**config.mk**
```make
export PLATFORM = asap7
export DESIGN_NAME = bus_rr_arbiter
export DESIGN_NICKNAME = d
export VERILOG_FILES = /design/src/rtl/bus_pkg.sv /design/src/rtl/rr_pick.sv /design/src/rtl/bus_rr_arbiter.sv
export SDC_FILE = /design/constraint.sdc
export NUM_CORES = 1
export LEC_CHECK = 0
export ABC_AREA = 1
export BUFFER_PORTS_ARGS = -buffer_cell BUFx2_ASAP7_75t_R
export CORE_ASPECT_RATIO = 1.4
export CORE_MARGIN = 1
export CORE_UTILIZATION = 45
export CORNER = TC
export CTS_CLUSTER_DIAMETER = 40
export DETAILED_ROUTE_END_ITERATION = 8
export PLACE_DENSITY = 0.72
export SLEW_MARGIN = 20
export SYNTH_ARGS = -nofsm -noshare
export SYNTH_HDL_FRONTEND = slang
export SYNTH_SLANG_ARGS = --single-unit
```
**constraint.sdc**
```tcl
# times in ps, capacitances in fF
create_clock -name clk -period 370 [get_ports clk]
set_input_delay 18.5 -clock clk [delete_from_list [all_inputs] [get_ports clk]]
set_output_delay 18.5 -clock clk [all_outputs]
set_load 2 [all_outputs]
```
**src/rtl/bus_pkg.sv**
```systemverilog
// bus_pkg: shared state encoding and default sizes for bus_rr_arbiter
package bus_pkg;
  typedef enum logic {IDLE = 1'b0, BUSY = 1'b1} state_t;
  localparam int DEFAULT_WIDTH = 4;
  localparam int DEFAULT_NUM_SRC = 4;
  localparam int XFER_CNT_W = 16;
endpackage

```
**src/rtl/rr_pick.sv**
```systemverilog
// rr_pick: combinational round-robin search; req/ptr in, first requester at or after ptr (with wrap) as winner, any_req out
module rr_pick #(
  parameter int NUM_SRC = bus_pkg::DEFAULT_NUM_SRC,
  localparam int IDX_W = $clog2(NUM_SRC)
) (
  input  logic [NUM_SRC-1:0] req,
  input  logic [IDX_W-1:0]   ptr,
  output logic [IDX_W-1:0]   winner,
  output logic               any_req
);
  logic [IDX_W-1:0] k;
  always_comb begin
    winner = '0;
    k = '0;
    any_req = |req;
    for (int i = NUM_SRC - 1; i >= 0; i--) begin
      k = IDX_W'((int'(ptr) + i) % NUM_SRC);
      winner = req[k] ? k : winner;
    end
  end
endmodule

```
**src/rtl/bus_rr_arbiter.sv**
```systemverilog
// bus_rr_arbiter: round-robin NUM_SRC->1 registered bus arbiter; in: clk, rst_n, src_req, src_data, bus_ready; out: src_ack, bus_valid, bus_data, bus_gnt_idx (+ xfer_cnt when BUS_XFER_CNT_EN is defined)
module bus_rr_arbiter
  import bus_pkg::*;
#(
  parameter int WIDTH = DEFAULT_WIDTH,
  parameter int NUM_SRC = DEFAULT_NUM_SRC,
  localparam int IDX_W = $clog2(NUM_SRC)
) (
  input  logic                     clk,
  input  logic                     rst_n,
  input  logic [NUM_SRC-1:0]       src_req,
  input  logic [NUM_SRC*WIDTH-1:0] src_data,
  output logic [NUM_SRC-1:0]       src_ack,
  output logic                     bus_valid,
  input  logic                     bus_ready,
  output logic [WIDTH-1:0]         bus_data,
  output logic [IDX_W-1:0]         bus_gnt_idx
`ifdef BUS_XFER_CNT_EN
  ,
  output logic [XFER_CNT_W-1:0]    xfer_cnt
`endif
);
  state_t state;
  logic [IDX_W-1:0] rr_ptr, winner;
  logic any_req, capture;
  rr_pick #(.NUM_SRC(NUM_SRC)) u_pick (
    .req(src_req),
    .ptr(rr_ptr),
    .winner(winner),
    .any_req(any_req)
  );
  assign capture = rst_n && any_req && (state == IDLE || bus_ready);
  assign src_ack = capture ? NUM_SRC'(1) << winner : '0;
  assign bus_valid = state == BUSY;
  always_ff @(posedge clk or negedge rst_n) begin
    if (!rst_n) begin
      state <= IDLE;
      bus_data <= '0;
      bus_gnt_idx <= '0;
      rr_ptr <= '0;
    end else if (capture) begin
      state <= BUSY;
      bus_data <= src_data[winner*WIDTH +: WIDTH];
      bus_gnt_idx <= winner;
      rr_ptr <= winner == IDX_W'(NUM_SRC - 1) ? '0 : winner + 1'b1;
    end else if (bus_ready) begin
      state <= IDLE;
    end
  end
`ifdef BUS_XFER_CNT_EN
  always_ff @(posedge clk or negedge rst_n) begin
    if (!rst_n) xfer_cnt <= '0;
    else if (bus_valid && bus_ready) xfer_cnt <= xfer_cnt + 1'b1;
  end
`endif
endmodule

```
After elaboration in Yosys (flattened, before gate mapping)

Cells that the tools add are included.

Order comparisons: 4
Bitwise operators: 1
Shifts and indexed selects: 2
Add/subtract/negate cells: 4
Equality and inequality tests: 1
Reductions and logical operators: 5
Muxes and demuxes: 16

Operators by type and width:

| kind                  | number |
|---|---|
| $shiftx A16 B5 Y4     | 1 |
| $lt A2 B3 Y1 const B  | 4 |
| $mux W2               | 5 |
| $bmux W1 S2           | 4 |
| $mux W1               | 6 |
| $add A2 B1 Y2 const B | 2 |
| $add A2 B2 Y2 const B | 2 |
| $mux W4               | 1 |
| $reduce_or A4 Y1      | 1 |
| $shl A1 B2 Y4 const A | 1 |
| $eq A2 B2 Y1 const B  | 1 |
| $logic_and A1 B1 Y1   | 2 |
| $reduce_bool A2 Y1    | 1 |
| $logic_or A1 B1 Y1    | 1 |
| $not A1 Y1            | 1 |

Bits in registers: 9
Output and inout port bits: 11
Input port bits: 23

Logic depth before layout (Yosys ltp)

Gate-level depths: netlist (run 1).

Word-level depth: 9
Mapped depth: 12
Depth with buffers taken out: 11

By module

Synthesis (run 1) repeated with hierarchy kept, for this count alone.

Cells, all modules: 123
Area, all modules: 14.361 um2

By module, submodules not included:

| module         | sequential area each (um2) | area an instance (um2) | cells an instance | times used |
|---|---|---|---|---|
| bus_rr_arbiter | 3.412                      | 10.089                 | 79                | 1 |
| rr_pick        | 0.000                      | 4.272                  | 44                | 1 |

Worst setup path after synthesis (run 1)

OpenSTA, ideal clock, no wires.

Kind: reg2reg
Start point: reg rr_ptr[0]
End point: reg bus_data[1]
Period minus slack after synthesis: 325.4 ps
Arrival: 298.8 ps
Cell stages (with the launch flop): 11
Buffers on the path: 1
Setup time: 26.6 ps
Path slack: 44.6 ps
Path through: DFFASRHQNx1 > NAND2x1 > AOI21x1 > NOR2x1 > INVx1 > AOI21x1 > NAND2x1 > NAND2x2 > BUFx4f > AOI211x1 > OAI21x1

Word-level cells in the longest chain between the ends: 8
Elaborated cells on any way between the ends: 16
Classes of those cells: add/sub: 3; shift: 1; mux: 12

Ends and longest elaborated chain:

| item                          | line                 | RTL |
|---|---|---|
| start, declared               | bus_rr_arbiter.sv:24 | `logic [IDX_W-1:0] rr_ptr, winner;` |
| start signal, assigned        | bus_rr_arbiter.sv:45 | `rr_ptr <= winner == IDX_W'(NUM_SRC - 1) ? '0 : winner + 1'b1;` |
| $add A2 B2 Y2                 | rr_pick.sv:17        | `k = IDX_W'((int'(ptr) + i) % NUM_SRC);` |
| $bmux W1 S2                   | rr_pick.sv:18        | `winner = req[k] ? k : winner;` |
| $mux W1 (not written as such) | rr_pick.sv:18        |  |
| $mux W2 (3 in a row)          | rr_pick.sv:18        |  |
| $mux W2 *                     | rr_pick.sv:18        |  |
| $shiftx A16 B5 Y4 *           | bus_rr_arbiter.sv:43 | `bus_data <= src_data[winner*WIDTH +: WIDTH];` |
| end signal, assigned          | bus_rr_arbiter.sv:43 |  |
| end, declared                 | bus_rr_arbiter.sv:16 | `output logic [WIDTH-1:0] bus_data,` |

Mark *: on every way between the ends. The rest lies on a longest branch, timed or not. The select of a mux whose other input is x is not followed.
A chain may end at the register's enable or synchronous reset.

Worst setup path in the final report (run 1)

Start point: reg rr_ptr[0]
End point: out src_ack[0]

Word-level cells in the longest chain between the ends: 9
Elaborated cells on any way between the ends: 17
Classes of those cells: add/sub: 3; shift: 1; mux: 13

Ends and longest elaborated chain:

| item                          | line                 | RTL |
|---|---|---|
| $add A2 B2 Y2                 | rr_pick.sv:17        |  |
| $bmux W1 S2                   | rr_pick.sv:18        |  |
| $mux W1 (not written as such) | rr_pick.sv:18        |  |
| $mux W2 (3 in a row)          | rr_pick.sv:18        |  |
| $mux W2 *                     | rr_pick.sv:18        |  |
| $shl A1 B2 Y4 *               | bus_rr_arbiter.sv:33 | `assign src_ack = capture ? NUM_SRC'(1) << winner : '0;` |
| $mux W4 *                     | bus_rr_arbiter.sv:33 |  |
| end, declared                 | bus_rr_arbiter.sv:13 | `output logic [NUM_SRC-1:0] src_ack,` |

Marks and branches as above.

==> results.env, run 1 <==
SYN-CELL-AREA_UM2=14.64
CRITPATHMOSTFREQUENTCELL='NAND2x2'
SEQ_AREA_FRAC_SYNTH_PCT=23.31
FP.DIEW_UM=6.820
P_SW_uW=220.5
CP.ARRIVAL_PS=339
CTS.CLK_SLEW.WORST_PATHS_PS=22
DETAIL_ROUTE.WIRELENGTH_UM=348
PWR-SHARE-CLK_PCT=6.7
CRITICAL_PATH.SLOWEST_CELL='DFFASRHQNx1'
PERIOD_UTILISATION_LAYOUT_PCT=96.67
PLACER_CONGESTION_ESTIMATE=0.4986
COMB_POWER_SHARE_PCT=81.0
AREA_DELTA_SYNTH_FINAL_PCT=43.63
VDD.IR_DROP.WORST_uV=8215
DRT-PASS1-ITER-COUNT=2
TOTAL_VIAS_IN_THE_FINAL_ROUTE=1288
IO_PINS=34
YOSYS.CELL_TYPES.COUNT=25
DIE_H_UM=8.748
LAYOUT_COMMON_CELLS='BUFx2, INVx1, BUFx3'
LAYOUT_COMMONEST_CELL='BUFx2'
DETAIL_ROUTE.WL_PER_CELL_UM=1.438
MULTI_INPUT_COMBINATIONAL_CELL_AREA_UM2=9.375
MAIN_AREA_CONTRIBUTORS_AFTER_SYNTHESIS='DFFASRHQNx1, OAI21x1, NAND2x1, INVx1, AOI21x1'
FINAL_PERIOD_MINUS_WORST_SETUP_SLACK_PS=357.7
VIAS_PER_CELL=5.322
CTS_BUFFERS=3
GRT_SETUP_UNREPAIRED='yes'
FINALHOLDVIOLCOUNT=0
SEQ_AREA_UM2=3.412
POST-ROUTE-DRC-COUNT=0
CRITPATHCAPTURETYPE='output port'
SYNTH_AREA_LEADER_CELL='DFFASRHQNx1'
WIRE_LENGTH_OF_THE_FIRST_GLOBAL_ROUTING_PASS_UM=547
CPPEAKSTAGEDELAY_PS=67
WORST-PATH-MAX-FANOUT=7
SWITCHING_SHARE_PCT=48.61
POST_ROUTE_CELLS_DRIVE_ABOVE_1_SHARE_PCT=42.27
SEQ_POWER_SHARE_PCT=12.3
MAXIMUM_NUMBER_OF_PINS_ON_ONE_NET_BEFORE_GLOBAL_ROUTE_REPAIR=13
ROWS=24
ANTENNADIODECOUNT=0
OUTCOME='complete, no violations'
CELL_INTERNAL_POWER_uW=233.1
DESIGN.CORE.AREA_UM2=30.79
SKEW_PS=3.383
CLK-INSERTION-DELAY-LATE_PS=40
FINALMAXSLEWVIOLATIONS=0
SYNTHCELLS=129
MEAN_AREA_PER_SYNTHESIZED_CELL_UM2=0.1135
FMAXACHIEVABLE_MHz=2796
GRT_PASS1_VIAS=1307
WORSTSETUPSTARTPOINTTYPE='flip-flop'
H-TREE-DEPTH=1
GR-TOTAL-OVERFLOW=0
CTS_ROOT_BUF='BUFx2'
YOSYS_WARNINGS=1
CTSLONGESTPATHBUFFERS=2
CP.BUFFERS_INVERTERS=4
POWER_DENSITY_mW_PER_MM2=21580
CRIT_PATH_CELL_TRACE='BUFx6f, BUFx3, NAND2x2, NAND2x2, NOR2x2, NOR2x1, AOI21x1, NAND2x1, NAND2x2, BUFx6f, AND3x1, BUFx2'
NNETSFINAL=218
DIE_AREA_UM2=59.66
GRTUSAGETOTAL_PCT=7.279
MAXCAPVIOLATIONS=0
NFILLCELLS=176
UTILIZATION_PCT=68.28
SYNTH_TOP_AREA_SHARE_PCT=23.31
TOTAL_POWER_uW=453.6
FINAL_ANTENNA_NET_COUNT=0
CPLARGESTDELAYFAMILY='simple AND/OR/NAND/NOR gates'
PORTBUFFERS=33
MAX_SLEW.WORST_PIN.SLEW_PS=69.85
MAXSLEWHEADROOM_PCT=78.17
CTS.SINK_COUNT=9
TRITONCTS='built'
TIMING_WORST_SETUP_PATH_TYPE='reg -> out'
YS_FF_LATCH=9
FLOORPLAN.INITIALDENSITY_PCT=47.54
FINALSETUPVIOLCOUNT=0
DETAILED_PLACE_HPWL_UM=257.3
POWER.STATIC_LEAKAGE_uW=0.01498
DETAIL_ROUTE.ITER0.VIOLATIONS=6
CRITPATHREQUIREDTIME_PS=352
MIN_PATH_TYPE='in -> reg'
[synth_stat cells]
cell type and number:
AND2x2 3, AOI21x1 9, BUFx6f 1, INVx1 28, NAND3x1 1, OA21x2 2
AOI211x1 4, NOR2x1 12, DFFASRHQNx1 9, NAND2x2 5, BUFx12f 1, BUFx3 1
XNOR2x2 1, BUFx4f 1, INVx2 2, XOR2x1 1, AND3x1 6, AO21x1 4
TIEHIx1 1, INVx4 1, AND2x4 1, OR4x1 1, NOR2x2 2, NAND2x1 17
OAI21x1 15
[per-stage QoR]
stage / worst slack, ps / instance area, um2 / hold slack, ps / std cells / setup TNS, ps
floorplan: 44.65 / 14.99 / -2.663 / 137 / 0
global placement: 29.30 / 18.59 / 22.10 / 218 / 0
detailed placement: 23.92 / 18.59 / 22.47 / 218 / 0
CTS: 1.841 / 19.84 / 2.758 / 231 / 0
global route: -4.137 / 21.02 / 2.733 / 242 / -4.560
finish: 12.33 / 21.02 / 4.184 / 242 / 0
[tightest hold or removal path, delay by kind of cell]
family                 cells  cell delay (ps)
AO/OA/AOI/OAI              1               14
buffers and inverters      1               16
AND/OR/NAND/NOR            1               12
[layout make-up]
type	count	area share [%]
tap	48	6.657
clock buffer	4	2.011
timing repair buffer	57	21.84
tie	9	1.872
inverter	31	6.796
sequential	9	16.23
multi-input combinational	84	44.59
[metal layers]
metal	track usage, %	up-vias	wire (um)
M6	0	0	0
M7	0	-	0
M3	16.53	74	203
M2	12.80	676	96
M4	2.974	21	32
M5	2.580	0	16
M1	-	517	-
[flip-flops by register name (all words and copies together) (netlist names)]
name and count:
bus_gnt_idx 2, rr_ptr 2, bus_data 4, bus_valid 1
[power groups by stage]
stage / sequential (uW) / clock, uW / combinational, uW
after floorplan: 57.8 / 0 / 242
after global placement: 59.0 / 0 / 277
after detailed placement: 59.3 / 0 / 280
after CTS: 55.8 / 30.9 / 302
after global routing: 56.9 / 31.8 / 384
final: 55.8 / 30.6 / 367
[cell families after synthesis]
kind of cell | count (synthesis) | synth area share, %
AND/OR/NAND/NOR | 48 | 32.47
buffers and inverters | 35 | 13.94
other | 1 | 0.2988
XOR/XNOR | 2 | 2.291
flip-flops | 9 | 23.31
AO/OA/AOI/OAI | 34 | 27.69
[worst paths after layout]
kind                                         endpoint                  startpoint  slack, ps  cells after the start
setup / recovery                           src_ack[0]       rr_ptr[0]$_DFFE_PN0P_         12                     12
hold / removal                bus_data[2]$_DFFE_PN0P_                src_data[10]          4                      3
setup reg to reg              bus_data[1]$_DFFE_PN0P_       rr_ptr[0]$_DFFE_PN0P_         20                     15
hold reg to reg            bus_gnt_idx[1]$_DFFE_PN0P_  bus_gnt_idx[1]$_DFFE_PN0P_         70                      2
max in group asynchronous     bus_data[1]$_DFFE_PN0P_                       rst_n        341                      3
min in group asynchronous     bus_data[2]$_DFFE_PN0P_                       rst_n         10                      3
[timing repair]
item                                    CTS  global route
pin swaps                                 1             7
cloned                                    1             0
gates resized for setup                   2             4
hold buffers                              2             0
endpoints found under the setup margin    4             4
endpoints found under the hold margin     9             0
setup buffers                             6            12
Power figures use the tool's default switching activity.
==> inputs of run 2 (changes only) <==
- CORE_UTILIZATION: 45 -> 50
- CTS_CLUSTER_DIAMETER: 40 -> 5
- PLACE_DENSITY: 0.72 -> 0.78
==> run 2 against run 1 <==
  * Largest cell class unchanged
  * First-iteration DRC count fell by 67%
  * Clock power fell by 31%
  * Setup slack got worse by 2.9 ps
  * Cell area fell by 6.9%
  * Die area fell by 7.5%
  * Critical path type unchanged
  * Sequential cell count did not move
  * Hold slack improved by 0.65 ps
  * Count of clock-buffer cells in the layout did not move
  * Global-route usage fell by 0.28 points
  * Sequential power fell by 1%
  * Critical path depth rose by 1
  * Power fell by 17%
==> results.env, run 2 (synthesis results as in run 1) <==
DIE_H_UM=8.401  # -4.0%
GRT_SETUP_UNREPAIRED='yes'
MAXSLEWHEADROOM_PCT=78.30  # +0.13 points
LARGEST_REGISTERS='bus_data (4), bus_gnt_idx (2), rr_ptr (2)'
ANTENNADIODECOUNT=0  # unchanged
AREA_DELTA_SYNTH_FINAL_PCT=33.77
DETAILED_PLACE_HPWL_UM=246  # -4.4%
TIMING_WORST_SETUP_PATH_TYPE='reg -> out'
CRITPATHCAPTURETYPE='output port'
FINAL_ANTENNA_NET_COUNT=0  # unchanged
POWER_DENSITY_mW_PER_MM2=19310  # -10%
CRITPATHREQUIREDTIME_PS=352  # about the same
WIRE_LENGTH_OF_THE_FIRST_GLOBAL_ROUTING_PASS_UM=490  # -10%
FMAXACHIEVABLE_MHz=2774  # -0.79%
CP.ARRIVAL_PS=342  # +3 ps
OUTCOME='complete, no violations'
SKEW_PS=1.989  # -1.394 ps
FINALHOLDVIOLCOUNT=0  # unchanged
DIE_AREA_UM2=55.21  # -7.5%
CTSLONGESTPATHBUFFERS=2  # unchanged
TOTAL_VIAS_IN_THE_FINAL_ROUTE=1144  # -11%
SETUP-TNS-FINAL_PS=0  # unchanged
VIAS_PER_CELL=5.040  # -5.3%
PERIOD_UTILISATION_LAYOUT_PCT=97.44  # +0.77 points
IO_PINS=34  # unchanged
DRT-PASS1-ITER-COUNT=2  # unchanged
PLACE_WS_PS=29.14  # +5.215 ps
WORST_SLACK_PS=9.463  # -2.863 ps
DETAIL_ROUTE.WIRELENGTH_UM=289  # -17%
DETAIL_ROUTE.ITER0.VIOLATIONS=2  # -4
FINALSETUPVIOLCOUNT=0  # unchanged
LAYOUT_COMMONEST_CELL='BUFx2'
VDD.IR_DROP.WORST_uV=9690  # +18%
MAX_SLEW.WORST_PIN.SLEW_PS=69.43  # -0.4238 ps
MAXIMUM_NUMBER_OF_PINS_ON_ONE_NET_BEFORE_GLOBAL_ROUTE_REPAIR=13  # unchanged
POWER.STATIC_LEAKAGE_uW=0.01325  # -12%
CTS_ROOT_BUF='BUFx2'
NNETSFINAL=205  # -6.0%
WORSTSETUPSTARTPOINTTYPE='flip-flop'
LAYOUT_COMMON_CELLS='BUFx2, INVx1, NAND2x1'
GRTUSAGETOTAL_PCT=7.003  # -0.28 points
NFILLCELLS=168  # -4.5%
MAXCAPVIOLATIONS=0  # unchanged
CTS_BUFFERS=3  # unchanged
PLACER_CONGESTION_ESTIMATE=0.4878  # -2.2%
TRITONCTS='built'
ROWS=23  # -4.2%
DESIGN.CORE.AREA_UM2=28.17  # -8.5%
PORTBUFFERS=33  # unchanged
WORST-PATH-MAX-FANOUT=7  # unchanged
SEQ_AREA_UM2=3.412  # unchanged
MIN_PATH_TYPE='in -> reg'
FP.DIEW_UM=6.572  # -3.6%
GR-TOTAL-OVERFLOW=0  # unchanged
GRT_PASS1_VIAS=1226  # -6.2%
CTS.CLK_SLEW.WORST_PATHS_PS=18  # -3 ps
CTS.SINK_COUNT=9  # unchanged
FINALMAXSLEWVIOLATIONS=0  # unchanged
LARGEST_REG_FLOPS=4  # unchanged
POST_ROUTE_CELLS_DRIVE_ABOVE_1_SHARE_PCT=36.46  # -5.8 points
MULTI_INPUT_COMBINATIONAL_CELL_AREA_UM2=9.200  # -1.9%
REGISTERS.TOP_BY_FF_COUNT='bus_data'
H-TREE-DEPTH=1  # unchanged
FLOORPLAN.INITIALDENSITY_PCT=51.96  # +4.4 points
FIN_WORST_HOLD_SLACK_PS=4.835  # +0.6509 ps
POST-ROUTE-DRC-COUNT=0  # unchanged
DETAIL_ROUTE.WL_PER_CELL_UM=1.273  # -11%
FINAL_PERIOD_MINUS_WORST_SETUP_SLACK_PS=360.5  # +2.863 ps
CLK-INSERTION-DELAY-LATE_PS=39  # about the same
run 2: cell types whose count changed in the layout (fill, tap and decap cells not counted), sizes merged:
cell and change:
BUF -13
run 2: repair_timing:
action,CTS,global route
hold endpoints to repair,9,0
resized for setup,1,2
setup buffers,5,1
pin swaps,0,1
endpoints found under the setup margin,4,3
hold buffers,2,0
run 2: worst paths after layout:
kind | from | endpoint | slack (ps) | cells after the start
setup / recovery | rr_ptr[0]$_DFFE_PN0P_ | src_ack[1] | 9 | 13
hold / removal | src_data[9] | bus_data[1]$_DFFE_PN0P_ | 5 | 3
setup reg to reg | rr_ptr[0]$_DFFE_PN0P_ | rr_ptr[1]$_DFFE_PN0P_ | 53 | 13
hold reg to reg | bus_data[0]$_DFFE_PN0P_ | bus_data[0]$_DFFE_PN0P_ | 71 | 3
max in group asynchronous | rst_n | rr_ptr[1]$_DFFE_PN0P_ | 344 | 3
min in group asynchronous | rst_n | bus_data[2]$_DFFE_PN0P_ | 10 | 3
run 2: through the flow:
step | area (um2) | util [%] | cells | total power [uW]
2_1_floorplan | 14.99 | - | 137 | 300.0
5_1_grt | 19.58 | 69.51 | 227 | 393.5
3_3_place_gp | 18.44 | 65.48 | 215 | 332.0
4_1_cts | 19.44 | 69.00 | 226 | 373.2
6_report | 19.58 | 69.51 | 227 | 378.2
3_5_place_dp | 18.44 | 65.48 | 215 | 336.9
run 2: final cells by class:
| type | instances | share of cell area (%) |
|---|---|---|
| multi-input cells | 84 | 46.98 |
| repair buffers | 44 | 17.94 |
| flip-flops and latches | 9 | 17.42 |
| inverters | 31 | 7.297 |
| well taps | 46 | 6.850 |
| tie cells | 9 | 2.010 |
| clock buffers | 4 | 1.489 |
run 2: per-layer routing:
| layer | vias up | routed length, um | track usage, % |
|---|---|---|---|
| M1 | 491 | - | - |
| M2 | 583 | 100 | 12.79 |
| M3 | 58 | 152 | 14.99 |
| M4 | 12 | 23 | 2.623 |
| M5 | 0 | 12 | 3.597 |
| M6 | 0 | 0 | 0 |
| M7 | - | 0 | 0 |
run 2: critical path, cell delays in order (launching register included):
cell	delay (ps)
DFFASRHQNx1	62
BUFx6f	28
BUFx3	25
NAND2x2	15
NAND2x2	13
NOR2x2	13
NOR2x1	12
AOI21x1	19
NAND2x1	17
NAND2x2	16
NOR2x1	23
NAND2x1	26
INVx1	11
BUFx2	22
run 2: power breakdown:
part | switching (uW) | internal [uW]
registers | 7.38 | 47.8
logic | 182 | 120
clock network | 10.3 | 10.9
total | 199 | 179
==> inputs of run 3 (changes only) <==
- CAP_MARGIN: not set -> 0
- CORE_MARGIN: 1 -> 1.5
==> run 3 against run 2 <==
  * Cell count up 5.7%
  * Power up 16%
  * Fmax about the same
  * Clock skew down 0.22 ps
  * Critical path type unchanged
==> results.env, run 3 (synthesis results as in run 1) <==
CPPEAKSTAGEDELAY_PS=72  # +10 ps
MIN_PATH_TYPE='in -> reg'
ROWS=23  # unchanged
WIRE_LENGTH_OF_THE_FIRST_GLOBAL_ROUTING_PASS_UM=544  # +11%
SKEW_PS=1.766  # -0.2229 ps
MIN_DELAY_WORST_ENDPOINT='bus_data[1]$_DFFE_PN0P_'
DETAIL_ROUTE.WIRELENGTH_UM=340  # +18%
MAXIMUM_NUMBER_OF_PINS_ON_ONE_NET_BEFORE_GLOBAL_ROUTE_REPAIR=13  # unchanged
CPLARGESTDELAYFAMILY='simple AND/OR/NAND/NOR gates'
GRT_SETUP_UNREPAIRED='yes'
CTS_ROOT_BUF='BUFx2'
GR-TOTAL-OVERFLOW=0  # unchanged
WORST_R2R_PATH_DEPTH=14  # +1
TIMING_WORST_SETUP_PATH_TYPE='reg -> out'
HOLD_START='src_data[9]'
FINALSETUPVIOLCOUNT=0  # unchanged
CTS.SINK_COUNT=9  # unchanged
POST-ROUTE-DRC-COUNT=0  # unchanged
WORST_SLACK_PS=9.805  # +0.3422 ps
OUTCOME='complete, no violations'
DETAIL_ROUTE.ITER0.VIOLATIONS=14  # +12
AREA_DELTA_SYNTH_FINAL_PCT=43.23
FP.DIEW_UM=7.572  # +15%
DP.CELLS=215  # unchanged
FINALHOLDVIOLCOUNT=0  # unchanged
FIN_WORST_HOLD_SLACK_PS=4.799  # -0.03634 ps
R2R_SETUP_SLACK_PS=14  # -39 ps
UTILIZATION_PCT=74.43  # +4.9 points
GRT_PASS1_VIAS=1198  # -2.3%
R2R-START='rr_ptr[0]$_DFFE_PN0P_'
DRT-PASS1-ITER-COUNT=2  # unchanged
GRTUSAGETOTAL_PCT=5.743  # -1.3 points
H-TREE-DEPTH=1  # unchanged
LAYOUT_COMMONEST_CELL='BUFx2'
IO_PINS=34  # unchanged
CTS.CLK_SLEW.WORST_PATHS_PS=19  # about the same
WORST_R2R_ENDPOINT='bus_data[1]$_DFFE_PN0P_'
STDCELL_COUNT=240  # +5.7%
POWER.STATIC_LEAKAGE_uW=0.01507  # +14%
ANTENNADIODECOUNT=0  # unchanged
FINAL_ANTENNA_NET_COUNT=0  # unchanged
CP.BUFFERS_INVERTERS=4  # unchanged
MAXCAPVIOLATIONS=0  # unchanged
FMAXACHIEVABLE_MHz=2776  # about the same
POWER_DENSITY_mW_PER_MM2=20990  # +8.7%
WORSTSETUPSTARTPOINTTYPE='flip-flop'
NNETSFINAL=218  # +6.3%
CRITICAL_PATH.SLOWEST_CELL='DFFASRHQNx1'
LARGEST_REG_FLOPS=4  # unchanged
CRIT_PATH_CELL_TRACE='BUFx6f, BUFx3, XOR2x1, OAI21x1, NAND2x1, OAI21x1, NAND2x1, NAND2x2, NOR2x2, NAND2x1, INVx1, BUFx3'
DIE_H_UM=9.401  # +12%
DPL-INSTANCE-AREA_UM2=18.44  # unchanged
FINAL_DESIGN_AREA_NO_FILL_UM2=20.97  # +7.1%
VIAS_PER_CELL=5.175  # +2.7%
PLACER_CONGESTION_ESTIMATE=0.5192  # +6.4%
TIMING.HOLD.WORST_PATH_DEPTH=3  # unchanged
PLACE_WS_PS=29.44  # +0.3013 ps
CTSLONGESTPATHBUFFERS=2  # unchanged
WORST-PATH-MAX-FANOUT=5  # -2
NFILLCELLS=164  # -2.4%
CLK-INSERTION-DELAY-LATE_PS=39  # about the same
CP.ARRIVAL_PS=342  # about the same
DETAILED_PLACE_HPWL_UM=264.6  # +7.6%
CTS_BUFFERS=3  # unchanged
FLOORPLAN.INITIALDENSITY_PCT=51.96  # unchanged
FINAL_PERIOD_MINUS_WORST_SETUP_SLACK_PS=360.2  # -0.3422 ps
PERIOD_UTILISATION_LAYOUT_PCT=97.35  # about the same
FINALMAXSLEWVIOLATIONS=0  # unchanged
CRITPATHCAPTURETYPE='output port'
DESIGN.CORE.AREA_UM2=28.17  # unchanged
TOTAL_VIAS_IN_THE_FINAL_ROUTE=1242  # +8.6%
VDD.IR_DROP.WORST_uV=11100  # +15%
TRITONCTS='built'
REGISTERS.TOP_BY_FF_COUNT='bus_data'
CRITPATHREQUIREDTIME_PS=352  # about the same
POST_ROUTE_CELLS_DRIVE_ABOVE_1_SHARE_PCT=42.78  # +6.3 points
DETAIL_ROUTE.WL_PER_CELL_UM=1.417  # +11%
MAXSLEWHEADROOM_PCT=78.06  # -0.24 points
MAX_SLEW.WORST_PIN.SLEW_PS=70.21  # +0.7800 ps
DIE_AREA_UM2=71.18  # +29%
CRITPATHMOSTFREQUENTCELL='NAND2x1'
LARGEST_REGISTERS='bus_data (4), bus_gnt_idx (2), rr_ptr (2)'
LAYOUT_COMMON_CELLS='BUFx2, INVx1, BUFx3'
PORTBUFFERS=33  # unchanged
-- run 3: changes by cell type in the layout (fill, tap and decap cells not counted) --
cell,before,now
BUFx6f,3,2
NOR2x1,12,11
NAND2x2,6,9
NOR2x2,2,3
NAND2x1,16,13
BUFx2,39,36
INVx4,1,0
BUFx3,6,23
INVx6,0,1
-- run 3: through the flow --
step	TNS (ps)	total power, uW
2_1_floorplan	0	300.0
3_3_place_gp	0	331.1
3_5_place_dp	0	335.9
4_1_cts	0	386.5
5_1_grt	-6.912	458.1
6_report	0	440.0
-- run 3: routing by layer --
| metal | vias to the layer above | global-route usage [%] | wire [um] |
|---|---|---|---|
| M2 | 642 | 11.37 | 115 |
| M4 | 13 | 3.510 | 38 |
| M6 | 0 | 0 | 0 |
| M7 | - | 0 | 0 |
| M1 | 516 | - | - |
| M3 | 71 | 11.92 | 181 |
| M5 | 0 | 1.045 | 5 |
-- run 3: timing repair --
item,CTS,global route
pin swaps,1,7
endpoints found under the setup margin,3,4
hold buffers,2,0
resized for setup,2,11
endpoints found under the hold margin,9,0
setup buffers,8,10
cloned,0,1
-- run 3: where the power goes --
part / switching, uW / internal (uW) / leakage (uW) / total, uW
registers: 8.55 / 47.8 / 0.00161 / 56.4
clock network: 10.5 / 10.9 / 0.000273 / 21.4
logic: 199 / 163 / 0.0132 / 362
total: 218 / 222 / 0.0151 / 440
-- run 3: worst max-delay path by stage --
stage	to	slack [ps]	start	depth (start not counted)
6_report	src_ack[1]	10	rr_ptr[0]$_DFFE_PN0P_	12
5_1_grt	src_ack[1]	-4	rr_ptr[0]$_DFFE_PN0P_	13
4_1_cts	src_ack[0]	0.3	rr_ptr[0]$_DFFE_PN0P_	12
3_5_place_dp	bus_data[3]$_DFFE_PN0P_	29	rr_ptr[0]$_DFFE_PN0P_	11
3_3_place_gp	rr_ptr[1]$_DFFE_PN0P_	33	rr_ptr[0]$_DFFE_PN0P_	12
2_1_floorplan	bus_data[1]$_DFFE_PN0P_	45	rr_ptr[0]$_DFFE_PN0P_	10
-- run 3: layout make-up --
type / count / area (um2) / share of cell area [%]
tie: 9 / 0.3937 / 1.878
inverter: 31 / 1.458 / 6.954
sequential: 9 / 3.412 / 16.27
multi-input combinational: 84 / 9.433 / 44.99
tap: 46 / 1.341 / 6.398
clock buffer: 4 / 0.2916 / 1.391
timing repair buffer: 57 / 4.636 / 22.11
-- run 3: tightest hold or removal path: stages --
cell and delay (ps):
BUFx2 15, AOI211x1 15, OAI21x1 10
